==> config.mk <==
export PLATFORM = ihp-sg13g2
export DESIGN_NAME = mmio_device_bridge
export DESIGN_NICKNAME = d
export VERILOG_FILES = /design/src/rtl/mmio_device_bridge.sv
export SDC_FILE = /design/constraint.sdc
export NUM_CORES = 1
export LEC_CHECK = 0
export BUFFER_PORTS_ARGS = -buffer_cell sg13g2_buf_2
export CAP_MARGIN = 20
export CORE_ASPECT_RATIO = 1.75
export CORE_MARGIN = 20
export CORE_UTILIZATION = 49
export CTS_CLUSTER_SIZE = 5
export DETAILED_ROUTE_END_ITERATION = 7
export HOLD_SLACK_MARGIN = 0.03
export PLACE_DENSITY = 0.73
export SYNTH_ARGS = -nofsm -noshare
export SYNTH_HDL_FRONTEND = slang
export SYNTH_SLANG_ARGS = --single-unit
==> constraint.sdc <==
create_clock -name clk -period 3.5 [get_ports clk]
set_input_delay 0.525 -clock clk [delete_from_list [all_inputs] [get_ports clk]]
set_output_delay 0.525 -clock clk [all_outputs]
set_load 0.01 [all_outputs]
==> src/rtl/mmio_device_bridge.sv <==
// mmio_device_bridge: credit-limited pipelined MMIO bridge.
// s0 accept -> s1 device request -> in-order response FIFO.
module mmio_device_bridge #(
  parameter int ADDR_W = 32,
  parameter int DATA_W = 32,
  parameter int DEPTH  = 4
) (
  input  logic                clk,
  input  logic                reset,
  output logic                in_req_ready,
  input  logic                in_req_valid,
  input  logic [ADDR_W-1:0]   in_req_bits_addr,
  input  logic [DATA_W-1:0]   in_req_bits_data,
  input  logic [1:0]          in_req_bits_len,
  input  logic                in_req_bits_fcn,
  input  logic [DATA_W/8-1:0] in_req_bits_wstrb,
  input  logic                in_req_bits_is_cached,
  input  logic                in_req_bits_s1_kill,
  input  logic                in_resp_ready,
  output logic                in_resp_valid,
  output logic [DATA_W-1:0]   in_resp_bits_data,
  output logic                dev_req_valid,
  input  logic                dev_req_ready,
  output logic [ADDR_W-1:0]   dev_req_addr,
  output logic [DATA_W-1:0]   dev_req_data,
  output logic [1:0]          dev_req_len,
  output logic                dev_req_fcn,
  output logic [DATA_W/8-1:0] dev_req_wstrb,
  input  logic                dev_resp_valid,
  input  logic [DATA_W-1:0]   dev_resp_data,
  output logic                err_unexpected_resp
);
  localparam int SW = DATA_W / 8;
  localparam int PW = $clog2(DEPTH);
  localparam int CW = $clog2(DEPTH + 1);
  localparam int TW = CW + 2;

  logic              live;
  logic              s0_valid;
  logic              s0_fresh;
  logic              s1_valid;
  logic [ADDR_W-1:0] s0_addr;
  logic [DATA_W-1:0] s0_data;
  logic [1:0]        s0_len;
  logic              s0_fcn;
  logic [SW-1:0]     s0_wstrb;
  logic [ADDR_W-1:0] s1_addr;
  logic [DATA_W-1:0] s1_data;
  logic [1:0]        s1_len;
  logic              s1_fcn;
  logic [SW-1:0]     s1_wstrb;
  logic [CW-1:0]     inflight;
  logic [CW-1:0]     count;
  logic [PW-1:0]     wptr;
  logic [PW-1:0]     rptr;
  logic [DATA_W-1:0] mem [DEPTH];

  logic          s1_free;
  logic          accept;
  logic          kill;
  logic          move;
  logic          issue;
  logic          push;
  logic          pop;
  logic          full;
  logic [TW-1:0] total;
  logic          unused_cached;

  assign unused_cached = in_req_bits_is_cached;

  // Every request holds one credit from accept until its response pops.
  assign total = TW'(s0_valid) + TW'(s1_valid)
               + TW'(inflight) + TW'(count);

  assign s1_free  = !s1_valid || dev_req_ready;
  assign in_req_ready = live && (!s0_valid || s1_free)
                      && (total < TW'(DEPTH));
  assign accept   = in_req_valid && in_req_ready;
  assign kill     = s0_valid && s0_fresh && in_req_bits_s1_kill;
  assign move     = s0_valid && !kill && s1_free;
  assign issue    = s1_valid && dev_req_ready;
  assign push     = dev_resp_valid && (inflight != '0);
  assign pop      = in_resp_valid && in_resp_ready;
  assign full     = (count == CW'(DEPTH));

  assign dev_req_valid = s1_valid;
  assign dev_req_addr  = s1_addr;
  assign dev_req_data  = s1_data;
  assign dev_req_len   = s1_len;
  assign dev_req_fcn   = s1_fcn;
  assign dev_req_wstrb = s1_wstrb;

  assign in_resp_valid     = (count != '0);
  assign in_resp_bits_data = mem[rptr];

  always_ff @(posedge clk or negedge reset) begin
    if (!reset) begin
      live     <= 1'b0;
      s0_valid <= 1'b0;
      s0_fresh <= 1'b0;
      s1_valid <= 1'b0;
    end else begin
      live     <= 1'b1;
      s0_fresh <= accept;
      if (accept)
        s0_valid <= 1'b1;
      else if (move || kill)
        s0_valid <= 1'b0;
      if (move)
        s1_valid <= 1'b1;
      else if (issue)
        s1_valid <= 1'b0;
    end
  end

  always_ff @(posedge clk) begin
    if (accept) begin
      s0_addr  <= in_req_bits_addr;
      s0_data  <= in_req_bits_data;
      s0_len   <= in_req_bits_len;
      s0_fcn   <= in_req_bits_fcn;
      s0_wstrb <= in_req_bits_wstrb;
    end
    if (move) begin
      s1_addr  <= s0_addr;
      s1_data  <= s0_data;
      s1_len   <= s0_len;
      s1_fcn   <= s0_fcn;
      s1_wstrb <= s0_wstrb;
    end
    if (push)
      mem[wptr] <= dev_resp_data;
  end

  always_ff @(posedge clk or negedge reset) begin
    if (!reset) begin
      inflight            <= '0;
      count               <= '0;
      wptr                <= '0;
      rptr                <= '0;
      err_unexpected_resp <= 1'b0;
    end else begin
      unique case ({issue, push})
        2'b10:   inflight <= inflight + CW'(1);
        2'b01:   inflight <= inflight - CW'(1);
        default: inflight <= inflight;
      endcase
      unique case ({push, pop})
        2'b10:   count <= count + CW'(1);
        2'b01:   count <= count - CW'(1);
        default: count <= count;
      endcase
      if (push)
        wptr <= wptr + PW'(1);
      if (pop)
        rptr <= rptr + PW'(1);
      if (dev_resp_valid && (inflight == '0))
        err_unexpected_resp <= 1'b1;
    end
  end

  assert property (@(posedge clk) disable iff (!reset)
    !(push && full && !pop));

endmodule

==> run summary, run 1 <==
The flow ran to the end, but the final reports show violations. The checks that failed: max-fanout violations. STA classifies the critical path endpoint as a primary output. The proportion of netlist area held by the largest area contributor came out at 0.642. The count of buffer and inverter cells on the critical path is 3. The data required time of the worst path is 2.97 ns.

The clock-pin slew on the worst setup and hold paths came out at 0.02 ns. The warning count from the yosys run came out at 1. The number of remaining DRC errors is 0. For this run, the leading register cell type out of synthesis is sg13g2_dfrbpq_1. The average footprint of a synthesized cell came out at 30.9 um^2. The worst setup path is launched from a flip-flop.

The area of the mapped netlist came out at 21800 um^2. The final-report hold violation count came out at 0. The cell taking the most area after synthesis is sg13g2_dfrbpq_1. The worst slew slack as a fraction of its limit came out at 0.824. The worst-path maximum fanout came out at 8.

The initial antenna violation count is 0. On the final layout, the worst clock skew is 0.0124 ns. The minimum setup slack among reg-to-reg paths came out at 1.67 ns. The post-layout minimum cycle time came out at 2.30 ns.

After floorplanning, the core was sized to cover 43800 um^2. The max-slew violation count was 0. VDD sags by at most 18.2 mV. The antenna diode instance count came out at 0. The tree built by TritonCTS fans out to 285 sinks. Setup repair after global routing left no endpoint under its margin. The relative area change from synthesis to final layout is 32.3%. Of the total synthesized cell area, the portion taken by AND, OR, NAND and NOR gates is 0.0172.

The summed negative setup slack over all endpoints came out at 0 ns. The overall track demand over capacity in global routing came out at 0.0783. The clock tree from TritonCTS is done.

The number of library cell types mapped by synthesis is 34. The ratio of final minimum period to clock period came out at 0.658. The critical path is of the reg2out type. The commonest cells after synthesis are sg13g2_dfrbpq_1 (285), sg13g2_mux2_1 (269), sg13g2_mux4_1 (32), sg13g2_buf_8 (14), sg13g2_buf_2 (12). The actual slew at the worst max-slew pin came out at 0.442 ns. The initial detailed-routing violation count is 186. The hold-fix buffer count after cts came out at 0. The count of cells resized by post-cts repair came out at 0. The row count came out at 73. The number of top-level design ports is 218. The number of optimization iterations in the first detailed-route pass is 4. The highest metal layer carrying signal wires in the routed design is Metal4. The H-tree depth reported by CTS came out at 4.

The critical path ends at in_resp_bits_data[6]. The number of buffers inserted during clock tree synthesis came out at 74. The width of the die came out at 199 um. The overall overflow remaining after global route came out at 0.

The most instantiated library cell after synthesis is sg13g2_dfrbpq_1. The register area share after synthesis came out at 0.642. Port buffering added 216 buffers. Counting cells, the worst reg-to-reg path comes to 8.

The buffer levels on the longest clock path is 3. The overall via count from detail_route came out at 6612. The detailed-route vias per instance came out at 5.15. The maximum clock frequency is 0.434 GHz.

Summed over all nets, wire length on Metal3 after detailed routing comes to 16.9 mm. Among the stages of the critical path, the cell type that occurs most often is sg13g2_buf_1. The HPWL reported at the end of detailed placement came out at 28.5 mm. The max-fanout violation count is 1. The effective utilization at floorplan came out at 0.496.

The number of antenna-violating nets in the routed design came out at 0. After synthesis, the largest family of logic cells by area is multiplexers. The area fraction in compound gates after synthesis was 0.00784. Counting flops and latches in the post-synthesis netlist gives 285.

The largest net degree at the start of global routing came out at 17. After synthesis, the cell types taking the most area are sg13g2_dfrbpq_1 (64%), sg13g2_mux2_1 (22%), sg13g2_mux4_1 (5.6%). Buffers added to address setup during post-CTS repair amount to 0. The number of global-route vias before repair came out at 7588. The clock network latency to the later pin of the worst-skew pair came out at 0.40 ns.

Summed over all layers, the routed wires come to 37.0 mm. Measured on the finished design, the core utilization comes to 0.657. The leakage dissipation is 1.21 uW. The die is 319 um tall. The number of max-capacitance violations reported is 0. The net count of the finished layout is 1390. The power per cell area came out at 525 nW/um^2. The post-synthesis share of cell area spent on xor and xnor gates came out at 0.00534. The fraction of final layout cells with drive strength greater than 1 is 0.239. The largest individual stage delay along the critical path comes from the cell sg13g2_dfrbpq_1.

The multiplexer share of the synthesized area came out at 0.282. After filler insertion, the fill cell instance count of the layout stands at 1877. After detailed routing, the average wire length per cell comes to 28.9 um. Registers take 14000 um^2. The depth of the critical timing path with buffers and inverters included came out at 4.

The kind of cell with the highest combined delay along the critical path is buffers and inverters. The critical path goes through buf_1 > buf_1 > mux4_1 > buf_2. In this run the critical register-to-register path is launched from inflight[0]$_DFFE_PN0P_. STA puts the critical path data arrival time at 1.78 ns. The area of the die is 63500 um^2.

The final RePlAce weighted congestion came out at 0.583. The total chip power is 15100 uW. In this run the critical register-to-register path is captured at s0_data[13]$_DFFE_PP_.

The footprint of the multi-input gates is 6800 um^2. The Metal2 wire length came out at 20.0 mm. The number of well taps is 0. The largest stage delay on the critical path is 0.35 ns. The type of the tightest min-delay check is reg2reg. The first global-routing pass estimated 55.7 mm of wire.

The source of the critical timing path is rptr[0]$_DFFE_PN0P_. The post-synthesis instance total came out at 703. Setup violations remaining at the end of the flow were counted as 0. The Metal4 wire length came out at 146 um. The buffer type at the clock tree root is sg13g2_buf_8.
-- stage by stage --
stage          hold slack [ns]  std cells  instance area, um^2  worst slack [ns]
2_1_floorplan            0.291        973                23700              2.07
3_3_place_gp             0.269       1203                25100              1.44
3_5_place_dp             0.274       1203                25100              1.39
4_1_cts                  0.279       1284                28800              1.17
5_1_grt                  0.270       1284                28800              1.05
6_report                 0.275       1284                28800              1.20
-- power breakdown --
part	internal [uW]	switching [uW]
sequential	6670	585
combinational	2060	1250
clock	3330	1210
-- state kept, by name (all words and copies together), names as in the netlist, 2 cells and up --
| name | count |
|---|---|
| mem | 128 |
| s0_wstrb | 4 |
| rptr | 2 |
| dev_req_wstrb | 4 |
| s0_addr | 32 |
| dev_req_len | 2 |
| dev_req_data | 32 |
| count | 3 |
| dev_req_addr | 32 |
| s0_len | 2 |
| wptr | 2 |
| inflight | 3 |
| s0_data | 32 |
-- cells by family (layout without fill, tap and decap cells) --
| kind of cell | count (synthesis) | count (layout) |
|---|---|---|
| buf+inv | 49 | 360 |
| compound gates | 17 | 17 |
| simple gates | 40 | 40 |
| mux | 303 | 303 |
| other cells | 1 | 271 |
| xor+xnor | 8 | 8 |
| flops | 285 | 285 |
-- worst min-delay path by stage --
stage | start | slack (ns) | to | cells past startpoint
floorplan | err_unexpected_resp$_DFFE_PN0P_ | 0.29 | err_unexpected_resp$_DFFE_PN0P_ | 1
global placement | rptr[1]$_DFFE_PN0P_ | 0.27 | rptr[1]$_DFFE_PN0P_ | 1
detailed placement | rptr[1]$_DFFE_PN0P_ | 0.27 | rptr[1]$_DFFE_PN0P_ | 1
CTS | rptr[1]$_DFFE_PN0P_ | 0.28 | rptr[1]$_DFFE_PN0P_ | 1
global route | in_req_bits_addr[22] | 0.27 | s0_addr[22]$_DFFE_PP_ | 2
finish | rptr[1]$_DFFE_PN0P_ | 0.27 | rptr[1]$_DFFE_PN0P_ | 1
-- layout by cell type, fill, tap and decap left out, types with 5 or more instances in the layout --
master           instances
sg13g2_buf_16           80
sg13g2_xnor2_1           7
sg13g2_nor2_1            7
sg13g2_dfrbpq_1        285
sg13g2_nand2_1          11
sg13g2_buf_1            56
sg13g2_inv_1             5
sg13g2_buf_2           217
sg13g2_o21ai_1           9
sg13g2_tiehi           271
sg13g2_mux4_1           32
sg13g2_mux2_1          269
-- final cells by class --
type | instances | area share
clock buffers | 81 | 0.127
inverters | 6 | 0.00120
multi-input cells | 368 | 0.236
flip-flops and latches | 285 | 0.485
tie cells | 271 | 0.0683
repair buffers | 273 | 0.0825
-- worst reg2reg max path, delay by kind of cell (launching register included) --
family	cells	stage delay [ns]
buffers and inverters	3	0.68
AOI/OAI and AO/OA	2	0.46
muxes	1	0.22
DFF	1	0.18
and+or+nand+nor	2	0.17
-- layer usage --
metal | GRT usage | vias up
Metal2 | 0.192 | 2870
Metal4 | 0.000344 | 0
Metal3 | 0.127 | 26
Metal1 | - | 3716
Metal5 | 0 | -
Power figures use the tool's default switching activity.
==> inputs of run 2 (changes only) <==
--- a/config.mk
+++ b/config.mk
@@ -5,6 +5,7 @@
 export SDC_FILE = /design/constraint.sdc
 export NUM_CORES = 1
 export LEC_CHECK = 0
+export ABC_AREA = 1
 export BUFFER_PORTS_ARGS = -buffer_cell sg13g2_buf_2
 export CAP_MARGIN = 20
 export CORE_ASPECT_RATIO = 1.75
@@ -13,7 +14,7 @@
 export CTS_CLUSTER_SIZE = 5
 export DETAILED_ROUTE_END_ITERATION = 7
 export HOLD_SLACK_MARGIN = 0.03
-export PLACE_DENSITY = 0.73
+export PLACE_DENSITY = 0.75
 export SYNTH_ARGS = -nofsm -noshare
 export SYNTH_HDL_FRONTEND = slang
 export SYNTH_SLANG_ARGS = --single-unit
==> constraint.sdc (replaced) <==
create_clock -name clk -period 1.98 [get_ports clk]
set_input_delay 0.297 -clock clk [delete_from_list [all_inputs] [get_ports clk]]
set_output_delay 0.297 -clock clk [all_outputs]
set_load 0.01 [all_outputs]
==> run 2 against run 1 <==
Against the previous run: the flow still finishes with violations (max-fanout violations); setup slack got worse by 1.0 ns; cell count grew 40%; synthesized cell count grew 69%; non-clock buffer count rose by 82; die area rose by 5.6%; utilization down 0.41 points; power is 69% higher; sequential cell count stayed put; critical path type unchanged; critical endpoint is now in_resp_bits_data[12].
==> run summary, run 2 <==
The final reports fail on max-fanout violations. The largest net degree at the start of global routing was 17 (unchanged). The data required time of the worst path is 1.68 ns (-1.29 ns). The actual slew at the worst max-slew pin came out at 0.379 ns (-0.0634 ns). STA classifies the critical path startpoint as a flip-flop. The worst register-to-register path begins at inflight[0]$_DFFE_PN0P_. In the synthesized netlist the dominant register cell turns out to be sg13g2_dfrbpq_1. The overall overflow remaining after global route was 0 (unchanged). The number of top-level design ports came out at 218 (unchanged).

The total net switching power came out at 6060 uW (+99%). The minimum setup slack among reg-to-reg paths was 0.51 ns (-1.16 ns). The critical path starts at rptr[1]$_DFFE_PN0P_. The average footprint of a synthesized cell was 19.5 um^2 (-37%). The wire length after detailed routing is 44.4 mm (+20%). The clock share of power was 0.317 (+0.016). The width of the die is 205 um (+2.6%). The buffer levels on the longest clock path came out at 3 (unchanged). The detailed-route vias per instance is 5.28 (+2.6%). The area inside the core boundary is 46500 um^2 (+6.2%). The area of the mapped netlist is 23200 um^2 (+6.7%).

The overall track demand over capacity in global routing was 0.0884 (+0.0101). The warning count from the yosys run was 1 (unchanged). The clock network latency to the later pin of the worst-skew pair is 0.30 ns (-0.10 ns). The ratio of final minimum period to clock period came out at 0.919. The count of buffer and inverter cells on the critical path is 4 (+1). The clock-pin slew on the worst setup and hold paths came out at 0.02 ns (about the same). The count of cells resized by post-cts repair is 0 (unchanged). The destination of the critical timing path is in_resp_bits_data[12]. The HPWL reported at the end of detailed placement came to 34.4 mm (+20%). The combinational group share of total power is 0.201 (-0.018).

The number of antenna-violating nets in the routed design is 0 (unchanged). The top register by number of flip-flops is mem. The initial detailed-routing violation count came out at 475 (+160%). Yosys attributes the largest share of cell area to sg13g2_dfrbpq_1 (60%), sg13g2_nand2_1 (8.7%), sg13g2_mux2_1 (5.6%). The number of optimization iterations in the first detailed-route pass came out at 4 (unchanged). The max-fanout violation count is 1 (unchanged). The final RePlAce weighted congestion was 0.553 (-5.1%).

The proportion of netlist area held by the largest area contributor is 0.602 (-0.0403). The antenna diode instance count is 0 (unchanged). The overall die height is 328 um (+2.9%). The number of well taps is 0 (unchanged). The capture point of the worst reg-to-reg path is s0_wstrb[3]$_DFFE_PP_.

The H-tree depth reported by CTS came out at 4 (unchanged). The total setup violations reported at the end of the flow came out at 0 (unchanged). The count of state elements after synthesis is 285 (unchanged). The area growth from synthesis to layout is 30.8%. The number of max-capacitance violations reported came out at 0 (unchanged). In the layout the commonest cells are sg13g2_dfrbpq_1 (285), sg13g2_nand2_1 (279), sg13g2_tiehi (271), sg13g2_buf_2 (233), sg13g2_o21ai_1 (135). The most instantiated library cell after synthesis is sg13g2_dfrbpq_1. The average detailed-routed wire length per instance is 24.6 um (-15%). The hold-fix buffer count after cts came to 0 (unchanged). The flow ran to the end, but the final reports show violations.

The largest stage delay on the critical path is 0.27 ns (-0.08 ns). Of all cell types, the one taking the most synthesized area is sg13g2_dfrbpq_1. The register share of total power came out at 0.482 (+0.002). The library cell appearing most often on the critical path is sg13g2_buf_1. The switching part of the total power is 0.238 (+0.0356).

The number of flip-flops in the largest register came out at 128 (unchanged). Clock tree synthesis selected as its root buffer the cell sg13g2_buf_16. The fraction of final layout cells with drive strength greater than 1 came to 0.225 (-0.0139).

The worst-path maximum fanout came out at 8 (unchanged). The number of sinks driven by the clock tree is 285 (unchanged). The maximum clock skew at final layout is 0.00601 ns (-0.00640 ns). The Metal2 wire length is 24.5 mm (+22%). The leakage dissipation is 1.26 uW (+3.7%). The number of remaining DRC errors is 0 (unchanged). The area of the die is 67100 um^2 (+5.6%). The worst-path cell with the longest stage delay is sg13g2_dfrbpq_1. The initial antenna violation count is 0 (unchanged). The effective utilization at floorplan came out at 0.499 (+0.00254).

The routed length on Metal3 is 19.2 mm (+14%). The register area share after synthesis was 0.602 (-0.0403). The cell internal power dissipation is 19500 uW (+61%). The final-report hold violation count is 0 (unchanged). The worst-case reg-to-reg path depth came to 10 (+2). TritonCTS built the clock tree. The worst slew slack as a fraction of its limit is 0.849 (+0.0253).

The global-route wire length before repair is 69.1 mm (+24%). The arrival time reported for the critical path endpoint is 1.52 ns (-0.26 ns). The number of buffers inserted during clock tree synthesis came to 74 (unchanged). The worst setup path is captured at a primary output. The Metal4 wire length is 695 um (+380%). The path class of the tightest hold or removal check is in2async.

The worst slack on hold paths came out at 0.161 ns (-0.114 ns). The net count of the finished layout is 1909 (+37%). The row count came out at 75 (+2.7%). The top cell family by delay on the critical path is buffers and inverters. The count of input and output buffers is 216 (unchanged). The power per cell area is 840 nW/um^2 (+60%). The peak ir drop on the vdd network is 18.9 mV (+4.1%). The summed negative setup slack over all endpoints came to 0 ns (unchanged). The leading cell type in the layout, fill and taps excluded is sg13g2_dfrbpq_1. The maximum clock frequency is 0.549 GHz. Ranked by instance count, the synthesized netlist is headed by sg13g2_dfrbpq_1 (285), sg13g2_nand2_1 (279), sg13g2_o21ai_1 (135), sg13g2_nand2_2 (81), sg13g2_mux2_1 (72). The number of global-route vias before repair is 10000 (+32%). The max-slew violation count is 0 (unchanged). The number of library cell types mapped by synthesis came to 25 (-26%).

The count of buffers added by post-CTS timing repair for setup is 0 (unchanged). The critical path goes through inv_1 > buf_1 > buf_1 > a21oi_1 > a22oi_1 > buf_2. After detailed routing, no signal wire sits above Metal4.

The post-layout minimum cycle time came out at 1.82 ns. The depth of the critical timing path with buffers and inverters included is 6 (+2). The post-synthesis instance total is 1188 (+69%). The overall via count from detail_route came out at 9522 (+44%). Setup repair after global routing left no endpoint under its margin. The startpoint-to-endpoint class of the critical path is reg2out.
==> run 2: power by group through the flow <==
stage	clock [uW]	sequential (uW)	combinational (uW)
final	8080	12300	5140
after global routing	8370	12500	5780
after CTS	8130	12300	5190
after detailed placement	0	12300	5120
after global placement	0	12300	4960
after floorplan	0	12100	3600
==> run 2: cells by family after synthesis <==
logic type             after synthesis  share of synthesized area
multiplexers                        72                     0.0563
AO/OA/AOI/OAI                      233                     0.0938
AND/OR/NAND/NOR                    453                      0.167
other                                1                   0.000313
buffers and inverters              137                     0.0766
XOR/XNOR                             7                    0.00438
flip-flops                         285                      0.602
==> run 2: final cells by class <==
class / count / area, um^2
clock buffer: 81 / 3670
fill: 2168 / 16200
inverter: 46 / 252
multi-input combinational: 765 / 7460
sequential: 285 / 14000
tie: 271 / 1970
timing repair buffer: 355 / 3050
==> run 2: per-layer routing <==
metal   vias to the layer above  global-route usage
Metal3                      107               0.135
Metal1                     5225                   -
Metal4                        0            0.000262
Metal2                     4190               0.228
Metal5                        -                   0
==> run 2: per-stage QoR <==
stage | power [uW] | instance area, um^2 | cells | utilization | setup slack (ns)
final | 25500 | 30400 | 1803 | 0.653 | 0.159
after global routing | 26600 | 30400 | 1803 | 0.653 | 0.00329
after CTS | 25600 | 30400 | 1803 | 0.653 | 0.129
after detailed placement | 17500 | 26700 | 1722 | 0.574 | 0.465
after global placement | 17200 | 26700 | 1722 | 0.574 | 0.455
after floorplan | 15700 | 25200 | 1458 | - | 0.878
==> run 2: worst min path at each step <==
stage	to
6_report	wptr[1]$_DFFE_PN0P_
5_1_grt	wptr[1]$_DFFE_PN0P_
3_5_place_dp	s0_wstrb[3]$_DFFE_PP_
3_3_place_gp	s0_data[17]$_DFFE_PP_
2_1_floorplan	s0_wstrb[0]$_DFFE_PP_
4_1_cts	wptr[1]$_DFFE_PN0P_
